==> src/rtl/register_file_sb.sv <==
// register_file_sb: decode-stage register file with scoreboard.
//
// Purpose
//   Parametrised register file that resets each register to its own index.
//   It has two registered read ports with write-through bypass from the
//   write-back port. A per-register pending bit tracks outstanding producers,
//   and a combinational Stall flag reports read-after-write hazards.
//
// Parameters
//   DATA_W   register width in bits
//   ADDR_W   address width; NREGS = 2**ADDR_W registers
//   ZERO_R0  1 = R0 reads as zero, ignores writes and is never marked pending
//
// Ports
//   clk          rising-edge clock
//   reset        synchronous, active-low reset
//   Rs, Rd       read addresses for port 1 and port 2
//   Rs_En, Rd_En operand-used flags; they only gate the hazard check
//   Write_Reg    write-back destination
//   Write_Data   write-back data
//   Reg_Write    write-back enable
//   Issue_Valid  an instruction with a destination is issuing
//   Issue_Reg    destination of that instruction; it is marked pending
//   Data1, Data2 registered read data
//   Stall        combinational RAW hazard flag
//   Busy_Vec     registered pending bits; bit k is register k
module register_file_sb #(
  parameter int DATA_W  = 8,
  parameter int ADDR_W  = 3,
  parameter int ZERO_R0 = 0,
  localparam int NREGS  = 2 ** ADDR_W
) (
  input  logic              clk,
  input  logic              reset,
  input  logic [ADDR_W-1:0] Rs,
  input  logic [ADDR_W-1:0] Rd,
  input  logic              Rs_En,
  input  logic              Rd_En,
  input  logic [ADDR_W-1:0] Write_Reg,
  input  logic [DATA_W-1:0] Write_Data,
  input  logic              Reg_Write,
  input  logic              Issue_Valid,
  input  logic [ADDR_W-1:0] Issue_Reg,
  output logic [DATA_W-1:0] Data1,
  output logic [DATA_W-1:0] Data2,
  output logic              Stall,
  output logic [NREGS-1:0]  Busy_Vec
);

  logic [DATA_W-1:0] regs_q [NREGS];
  logic [DATA_W-1:0] regs_d [NREGS];
  logic [NREGS-1:0]  busy_q, busy_d;
  logic [DATA_W-1:0] data1_q, data2_q;
  logic [DATA_W-1:0] rd1_s, rd2_s;
  logic              hit1_s, hit2_s;
  logic              stall_s;
  logic              wr_allow_s, iss_allow_s;

  // Read values with write-through bypass and the optional hardwired-zero R0.
  always_comb begin
    hit1_s = Reg_Write && (Write_Reg == Rs);
    hit2_s = Reg_Write && (Write_Reg == Rd);
    rd1_s  = regs_q[Rs];
    rd2_s  = regs_q[Rd];
    if ((ZERO_R0 != 0) && (Rs == '0)) begin
      rd1_s = '0;
    end else if (hit1_s) begin
      rd1_s = Write_Data;
    end else begin
      rd1_s = regs_q[Rs];
    end
    if ((ZERO_R0 != 0) && (Rd == '0)) begin
      rd2_s = '0;
    end else if (hit2_s) begin
      rd2_s = Write_Data;
    end else begin
      rd2_s = regs_q[Rd];
    end
  end

  // RAW hazard: a pending source stalls unless write-back delivers it this cycle.
  always_comb begin
    stall_s = reset &&
              ((Rs_En && busy_q[Rs] && !hit1_s) ||
               (Rd_En && busy_q[Rd] && !hit2_s));
  end

  // Next-state for the register array and the scoreboard.
  always_comb begin
    wr_allow_s  = Reg_Write && !((ZERO_R0 != 0) && (Write_Reg == '0));
    iss_allow_s = Issue_Valid && !stall_s && !((ZERO_R0 != 0) && (Issue_Reg == '0));
    regs_d      = regs_q;
    busy_d      = busy_q;
    if (wr_allow_s) begin
      regs_d[Write_Reg] = Write_Data;
    end else begin
      regs_d[Write_Reg] = regs_q[Write_Reg];
    end
    // The clear is applied before the set, so a new producer issuing to the
    // register being written back keeps it pending.
    if (Reg_Write) begin
      busy_d[Write_Reg] = 1'b0;
    end else begin
      busy_d[Write_Reg] = busy_q[Write_Reg];
    end
    if (iss_allow_s) begin
      busy_d[Issue_Reg] = 1'b1;
    end else begin
      busy_d[Issue_Reg] = busy_d[Issue_Reg];
    end
  end

  // State registers; reset loads each register with its own index.
  always_ff @(posedge clk) begin
    if (!reset) begin
      for (int k = 0; k < NREGS; k++) begin
        if ((ZERO_R0 != 0) && (k == 0)) begin
          regs_q[k] <= '0;
        end else begin
          regs_q[k] <= DATA_W'(k);
        end
      end
      busy_q  <= '0;
      data1_q <= '0;
      data2_q <= '0;
    end else begin
      regs_q  <= regs_d;
      busy_q  <= busy_d;
      data1_q <= rd1_s;
      data2_q <= rd2_s;
    end
  end

  assign Data1    = data1_q;
  assign Data2    = data2_q;
  assign Busy_Vec = busy_q;
  assign Stall    = stall_s;

endmodule

==> config.mk <==
export PLATFORM = asap7
export DESIGN_NAME = register_file_sb
export DESIGN_NICKNAME = d
export VERILOG_FILES = /design/src/rtl/register_file_sb.sv
export SDC_FILE = /design/constraint.sdc
export NUM_CORES = 1
export LEC_CHECK = 0
export ABC_AREA = 1
export BUFFER_PORTS_ARGS = -buffer_cell BUFx2_ASAP7_75t_R
export CORE_ASPECT_RATIO = 0.9
export CORE_MARGIN = 1
export CORE_UTILIZATION = 65
export CORNER = TC
export DETAILED_ROUTE_END_ITERATION = 16
export GPL_ROUTABILITY_DRIVEN = 0
export GPL_TIMING_DRIVEN = 0
export PLACE_DENSITY_LB_ADDON = 0.15
export SETUP_SLACK_MARGIN = 2.0
export SLEW_MARGIN = 30
export SYNTH_ARGS = -nofsm -noshare
export SYNTH_HDL_FRONTEND = slang
export SYNTH_SLANG_ARGS = --single-unit
==> constraint.sdc <==
# times in ps, capacitances in fF
create_clock -name clk -period 615 [get_ports clk]
set_input_delay 92.25 -clock clk [delete_from_list [all_inputs] [get_ports clk]]
set_output_delay 92.25 -clock clk [all_outputs]
set_load 10 [all_outputs]
==> results.toml, run 1 <==
[cells_and_area]
diodes = 0
multi_input_area_um2 = 49.5
layout_common_cells = "175 x AO21x1, 88 x DFFHQNx1, 84 x INVx1"
fillers = 672
regArea_um2 = 25.7
layout.cells.most_common = "AO21x1"
drive_above_1_share_pct = 26.7
area_growth_pct = 9.49
nets = 805

[setup_path]
worstPathArrival_ps = 304
slowest_stage = "INVx1"
critPathRequiredTime_ps = 523
crit_family = "buffers and inverters"
path_max_fanout = 10
reg2reg_depth = 8
cpMostUsedCell = "BUFx2"
criticalPathCategory = "in -> out"
critPathLaunchType = "input port"
critPathBufInv = 4
path_cells = "BUFx2 -> BUFx2 -> INVx1 -> OAI21x1 -> NAND3x1 -> NAND2x1 -> AND2x2 -> BUFx2"
cp_slowest_stage_delay_ps = 41
cp-end-kind = "primary output"
cp_num_cells = 8

[timing]
maxSlewViolCount = 0
fin_hold_ws_ps = 54.7
fin_crit_sh_pct = 64.4
relSlewSlack_pct = 68.8
tightest_slew_ps = 99.8
max_clock_freq_mhz = 2530
finalClockSkew_ps = 7.15
fin_tns_setup_ps = 0
fin_crit_ps = 396
rsz0062_at_grt = "no"
hold_viol = 0
setup_violations = 0

[yosys]
syn_inst = 725
yosys_warnings = 1
ys_seq_elements = 88
synth.distinct_cells = 32
synth_area_um2 = 85.0
synthTopCellsByArea = "DFFHQNx1 30%, AO21x1 18%, AOI21x1 8.9%"
syn_nets = 751
yosys.area.top_type = "DFFHQNx1"
synth_top_area_share_pct = 30.2
yosysSeqAreaShare_pct = 30.2
syn_avg_cell_area_um2 = 0.117

[cts]
cts_hold_buf = 0
post-cts-setup-buffers = 0
cts.path.max_buffers = 2
numCtsBuffers = 9
insertion_delay_ps = 71
htreeDepth = 3
ctsResizeCount = 0
clockRootBuffer = "BUFx4"
cts_tree = "built"
clk_pin_slew_ps = 31
cts.sinks = 88

[routing]
vias_per_cell = 8.14
dr.pass1.iters = 6
drc = 0
drt_iter0_markers = 159
wl_per_cell_um = 2.50
final_antenna_net_count = 0
vias = 7019
wl_um = 2160

[floorplanning]
die-height_um = 12.8
initial_utilization_pct = 67.3
row_count = 39
die_area_um2 = 180
dieWidth_um = 14.1
pin_count = 51
core-area_um2 = 126

[min_path]
hold_class = "in -> reg"
hold_path_depth = 3

[pwr]
p_leak_nw = 79.0
peakVddDrop_uv = 1750
total_power_mw = 0.424
p_per_area_nw_per_um2 = 4560

[place]
port_buffers = 43
dpl.hpwl_um = 1680

[global_route]
grt_max_degree = 18
grt_usage_pct = 14.7
grt_pass1_vias = 6237
grt_pass1_wl_um = 3290
grt_overflow = 0

[flow_run]
cap_violations = 0

[status]
status = "finished clean"
cell usage after synthesis:
library cell and count:
AO21x1 175, NAND2x1 24, AOI21x1 65, NOR2x1 42
BUFx6f 5, BUFx12f 4, AO221x1 1, NAND3x1 2
OR2x2 1, OA22x2 1, BUFx4f 2, OR4x1 3
INVx3 6, XOR2x2 4, AOI221x1 7, AND3x1 11
OAI21x1 42, OAI22x1 13, AND2x2 10, OR3x1 7
INVx1 84, AND3x2 4, BUFx3 4, INVx2 5
OA21x2 54, OA211x2 9, DFFHQNx1 88, OR3x2 1
BUFx2 38, AO22x1 10, AND4x1 1, INVx8 2
metrics by stage:
stage | cell area, µm² | util, % | cells | setup WS [ps]
6_report | 93.0 | 73.7 | 862 | 219
5_1_grt | 93.0 | 73.7 | 862 | 209
4_1_cts | 93.0 | 73.7 | 862 | 219
3_5_place_dp | 90.4 | 71.6 | 846 | 219
3_3_place_gp | 90.4 | 71.6 | 846 | 219
2_1_floorplan | 85.0 | - | 725 | 274
flip-flops by register name, summed over array words and instances (netlist names):
register	flops
Data1	8
Busy_Vec	8
regs_q	64
Data2	8
kinds of logic (layout without fill, tap and decap cells):
family                    Yosys count  in the layout  share of synthesized area, %
AOI/OAI and AO/OA                 377            377                          46.2
buffers and inverters             150            209                          11.6
and+or+nand+nor                   106            106                          11.2
DFF                                88             88                          30.2
xor gates and xnor gates            4              4                         0.755
worst register-to-register path: cells and delay by family (launching register included):
kind | cells | stage delay [ps]
and+or+nand+nor | 5 | 98
DFF | 1 | 77
AOI/OAI and AO/OA | 3 | 72
power breakdown:
group	switching, mW	leakage (nW)	internal (mW)
combinational	0.0693	56.8	0.0449
clock	0.0691	2.63	0.0496
sequential	0.0100	19.6	0.181
total	0.148	79.0	0.276
worst paths after layout:
kind	startpoint	endpoint	slack [ps]
worst min register to register	regs_q[3]$_SDFFE_PN0P_	regs_q[3]$_SDFFE_PN0P_	65
worst min-delay path	Write_Data[6]	Data1[6]$_SDFF_PN0_	55
worst max register to register	Busy_Vec[5]$_SDFF_PN0_	Busy_Vec[2]$_SDFF_PN0_	354
worst max-delay path	Rd[2]	Stall	219
layer usage:
| layer | global-route usage (%) | part of all wire (%) | wire length, µm | vias up |
|---|---|---|---|---|
| M2 | 34.6 | 33 | 722 | 3603 |
| M4 | 5.83 | 17 | 376 | 80 |
| M7 | 0 | 0 | 0 | - |
| M1 | - | - | - | 2595 |
| M5 | 3.05 | 2.5 | 53 | 10 |
| M3 | 28.3 | 46 | 1000 | 731 |
| M6 | 0 | 0.28 | 6 | 0 |
cell type report:
cell class | count | area share (%)
Tap cell | 78 | 2.45
Sequential cell | 88 | 27.6
Inverter | 97 | 5.05
Timing Repair Buffer | 43 | 3.37
Buffer | 53 | 5.52
Multi-Input combinational cell | 487 | 53.2
Clock buffer | 10 | 1.46
Clock inverter | 6 | 1.39
(Power assumes the default switching activity.)
==> run 2: changes to the inputs <==
ABC_AREA = 0   (was 1)
CORE_UTILIZATION = 61   (was 65)
clock period = 390 ps   (was 615 ps; I/O delays follow)
==> run 2 against run 1 <==
Effect of this change:
- wire length is 11% higher
- critical path depth decreased by 1
- clock-buffer cell count shrank 1
- highest routed layer unchanged
- first-iteration DRC count up 45%
- global-route usage rose by 0.30 points
- utilization down 6.2 points
==> results.toml, run 2 <==
[status]
status = "finished clean"

[floorplanning]
initial_utilization_pct = 61.8
die_area_um2 = 190
die-height_um = 13.2
core-area_um2 = 137
pin_count = 51
row_count = 41
dieWidth_um = 14.4

[setup_path]
worstPathArrival_ps = 319
critPathLaunchType = "flip-flop"
path_max_fanout = 6
critPathRequiredTime_ps = 332
cp-end-kind = "primary output"
rr_startpoint = "regs_q[37]$_SDFFE_PN0P_"
crit_start = "Busy_Vec[6]$_SDFF_PN0_"
criticalPathCategory = "reg -> out"

[routing]
wl_m4_um = 442
wl_per_cell_um = 2.75
drc = 0
final_antenna_net_count = 0
wl_um = 2400
dr.pass1.iters = 4
wl_m3_um = 1100
drt_iter0_markers = 231
vias_per_cell = 8.54
vias = 7475
wl_m2_um = 784

[global_route]
grt_pass1_vias = 6678
grt_max_degree = 18
grt_pass1_wl_um = 3550
grt_overflow = 0
grt_usage_pct = 15.0

[yosys]
synth.distinct_cells = 39
yosysMostFrequentCell = "OA211x2"
async_reset_ff_share_pct = 0
yosys.area.top_type = "DFFHQNx1"
ys.flop_type = "DFFHQNx1"
yosys_warnings = 1
yosysSeqAreaShare_pct = 30.3
ys_seq_elements = 88
synthTopCellsByArea = "DFFHQNx1 30%, OA211x2 15%, NAND2x1 8.7%"
synth_top_area_share_pct = 30.3
ys_top_cells_by_count = "110 x OA211x2, 88 x DFFHQNx1, 88 x INVx1"
syn_nets = 760
syn_inst = 734
synth_area_um2 = 84.6
syn_avg_cell_area_um2 = 0.115

[timing]
rsz0062_at_grt = "no"
fin_crit_sh_pct = 96.7
max_clock_freq_mhz = 2650
tightest_slew_ps = 100
hold_viol = 0
fin_tns_setup_ps = 0
setup_violations = 0
relSlewSlack_pct = 68.7
finalClockSkew_ps = 5.79
fin_crit_ps = 377
maxSlewViolCount = 0

[cts]
cts.sinks = 88
cts_tree = "built"
insertion_delay_ps = 71
clk_pin_slew_ps = 32
htreeDepth = 3
clockRootBuffer = "BUFx4"
cts_hold_buf = 0
numCtsBuffers = 9
cts.path.max_buffers = 2

[min_path]
hold_class = "in -> reg"
hold_start = "Write_Data[1]"

[flow_run]
cap_violations = 0

[place]
port_buffers = 41
dpl.hpwl_um = 1830

[cells_and_area]
utilization_pct = 67.5
layout.cells.most_common = "OA211x2"
diodes = 0
area_growth_pct = 9.15
regMostFlops = "regs_q"
layout_common_cells = "110 x OA211x2, 88 x DFFHQNx1, 88 x INVx1"
nets = 814
largest_reg_flops = 64
drive_above_1_share_pct = 37.7

[pwr]
p_per_area_nw_per_um2 = 6830
p_leak_nw = 81.3
peakVddDrop_uv = 2850
## run 2: cell types whose count changed in the layout (fill, tap and decap cells not counted), moves of 14 or more
cell     change
AO32x1      +14
NAND2x1     +60
AND3x1      +29
OA21x2      -45
OA211x2    +101
OR3x1       +40
NOR2x1      -32
AND2x2      +18
AOI21x1     -65
OAI21x1     -32
AO21x1      -98
## run 2: cells by family (layout without fill, tap and decap cells)
group                     after synthesis  after routing  synth area share, %
xor gates and xnor gates                6              6                 1.14
and+or+nand+nor                       242            242                 26.1
DFF                                    88             88                 30.3
buffers and inverters                 150            209                 10.4
AOI/OAI and AO/OA                     248            248                 32.0
## run 2: layout make-up
type	count	area [µm²]
multi-input cells	496	50.2
fillers	770	44.6
flip-flops and latches	88	25.7
plain buffers	59	4.75
inverters	91	4.02
repair buffers	43	3.24
well taps	82	2.39
clock inverters	7	1.20
clock buffers	9	0.919
## run 2: routing by layer
metal	vias to the layer above	share of wire, %	global-route usage, %
M7	-	0	0
M6	0	0.25	0
M5	4	3.0	3.29
M4	82	18	6.55
M3	803	46	28.8
M2	3877	33	34.5
M1	2709	-	-
## run 2: repair_timing
action                                  in CTS  in global routing
setup buffers                                0                  2
endpoints found under the setup margin       0                  1
gates resized for setup                      0                  3
## run 2: where the power goes
part	switching [mW]	total (mW)	internal [mW]
logic	0.102	0.174	0.0720
registers	0.00966	0.292	0.282
clock network	0.111	0.165	0.0544
## run 2: through the flow
step	area [µm²]	worst slack [ps]	hold WS [ps]	cells	power [mW]
2_1_floorplan	84.6	38.1	64.7	734	0.441
3_3_place_gp	90.0	16.4	66.1	857	0.470
3_5_place_dp	90.0	14.8	66.8	857	0.472
4_1_cts	92.1	4.18	21.5	873	0.626
5_1_grt	92.3	7.37	19.7	875	0.643
6_report	92.3	12.8	20.8	875	0.631
## run 2: worst paths after layout
kind	cells after the start	endpoint	slack [ps]
setup reg to reg	7	regs_q[21]$_SDFFE_PN0P_	115
hold / removal	2	Data1[1]$_SDFF_PN0_	21
setup / recovery	7	Stall	13
hold reg to reg	2	regs_q[55]$_SDFFE_PN0P_	66
## run 2: critical path: stages, from the launching register on
cell and delay [ps]:
DFFHQNx1 74, NAND2x1 14, OA211x2 38, OR3x1 29, AND4x1 22, NOR2x2 21, NOR2x1 17, BUFx6f 29
==> run 3: changes to the inputs <==
CORE_UTILIZATION = 30   (was 61)
REMOVE_ABC_BUFFERS = 1   (was unset)
==> run 3 against run 2 <==
Effect of this change:
- clock skew fell by 0.78 ps
- fmax fell by 0.93%
- sequential share of layout area fell by 0.13 points
- global-route usage fell by 5.8 points
- critical endpoint unchanged
- cell area rose by 0.46%
- largest power group unchanged
- flip-flop and latch count did not move
- setup slack got worse by 3.5 ps
==> results.toml, run 3 (synthesis results as in run 2) <==
[min_path]
hold_class = "in -> reg"
hold_path_depth = 2

[routing]
drt_iter0_markers = 279
wl_m4_um = 242
vias = 7389
vias_per_cell = 8.42
wl_m2_um = 1120
wl_m3_um = 1320
wl_per_cell_um = 3.12
wl_um = 2740
final_antenna_net_count = 0
dr.pass1.iters = 4
drc = 0

[floorplanning]
initial_utilization_pct = 30.6
die_area_um2 = 353
pin_count = 51
row_count = 58
core-area_um2 = 277
dieWidth_um = 19.7
die-height_um = 17.9

[cells_and_area]
nets = 784
layout.cells.most_common = "OA211x2"
area_growth_pct = 9.65
drive_above_1_share_pct = 36.0
fillers = 1335
diodes = 0
layout_common_cells = "110 x OA211x2, 88 x DFFHQNx1, 84 x INVx1, 84 x NAND2x1, 77 x AO21x1"
regMostFlops = "regs_q"
largest_reg_flops = 64
fin_area_um2 = 92.8

[cts]
htreeDepth = 3
insertion_delay_ps = 67
cts.path.max_buffers = 2
cts_tree = "built"
clockRootBuffer = "BUFx4"
cts_hold_buf = 0
cts.sinks = 88
clk_pin_slew_ps = 29
numCtsBuffers = 9

[timing]
relSlewSlack_pct = 57.6
hold_viol = 0
maxSlewViolCount = 0
fin_tns_setup_ps = 0
finalClockSkew_ps = 5.01
fin_crit_ps = 381
fin_crit_sh_pct = 97.6
tightest_slew_ps = 136
setup_violations = 0
fin_hold_ws_ps = 21.3
max_clock_freq_mhz = 2630
rsz0062_at_grt = "no"

[setup_path]
cp_num_cells = 8
path_cells = "BUFx2 -> INVx3 -> OA211x2 -> OR3x1 -> AND4x1 -> NOR2x2 -> NOR2x1 -> BUFx6f"
reg2reg_depth = 6
slowest_stage = "OA211x2"
path_max_fanout = 12
worstPathArrival_ps = 322
critPathLaunchType = "input port"
critPathBufInv = 3
cp_slowest_stage_delay_ps = 50
cp-end-kind = "primary output"
criticalPathCategory = "in -> out"
crit_family = "buffers and inverters"
critPathRequiredTime_ps = 332

[global_route]
grt_usage_pct = 9.20
grt_pass1_vias = 6284
grt_max_degree = 42
grt_overflow = 0
grt_pass1_wl_um = 3870

[pwr]
p_per_area_nw_per_um2 = 7020
total_power_mw = 0.651
p_leak_nw = 82.8
peakVddDrop_uv = 1570

[status]
status = "finished clean"

[place]
placed_area_um2 = 88.8
dpl.hpwl_um = 1680
port_buffers = 50

[flow_run]
cap_violations = 0
run 3: layout make-up:
class,instances,area [µm²],area share [%]
tap,116,3.38,3.65
inverter,91,4.11,4.43
sequential,88,25.7,27.7
multi-input combinational,496,50.2,54.1
clock inverter,1,0.0729,0.0786
timing repair buffer,72,7.52,8.11
clock buffer,14,1.82,1.96
run 3: per-stage QoR:
| step | utilization (%) | instances | worst slack [ps] |
|---|---|---|---|
| after detailed placement | 32.1 | 847 | -69.7 |
| after CTS | 33.1 | 866 | 2.03 |
| final | 33.5 | 878 | 9.23 |
| after global placement | 31.4 | 841 | -157 |
| after global routing | 33.5 | 878 | 4.05 |
| after floorplan | - | 675 | 64.1 |
run 3: per-layer routing:
metal  GRT usage [%]  share of wire (%)  vias up
M3              18.4                 48      588
M5              1.75                2.1        0
M1                 -                  -     2648
M6                 0                  0        0
M2              22.4                 41     4088
M4              2.12                8.8       65
M7                 0                  0        -
run 3: final timing paths:
check	start	endpoint	slack, ps
max	Rs[2]	Stall	9
min	Write_Data[4]	Data1[4]$_SDFF_PN0_	21
max reg2reg	regs_q[37]$_SDFFE_PN0P_	regs_q[45]$_SDFFE_PN0P_	112
min reg2reg	regs_q[55]$_SDFFE_PN0P_	regs_q[55]$_SDFFE_PN0P_	70
run 3: worst register-to-register path, stage delays in order (launching register included):
cell      delay [ps]
DFFHQNx1          73
NAND2x1           14
OA211x2           41
OA21x2            25
OR4x1             37
OA211x2           52
AO21x2            32
run 3: what timing repair did:
| action | 4_1_cts | 5_1_grt |
|---|---|---|
| pin swaps | 2 | 1 |
| gates cloned | 2 | 0 |
| endpoints found under the hold margin | 0 | 0 |
| endpoints found under the setup margin | 1 | 1 |
| setup buffers | 2 | 10 |
| gates resized for setup | 15 | 2 |
run 3: where the power goes:
group	switching [mW]	internal, mW
Clock	0.0929	0.0885
Sequential	0.00845	0.282
Combinational	0.104	0.0743
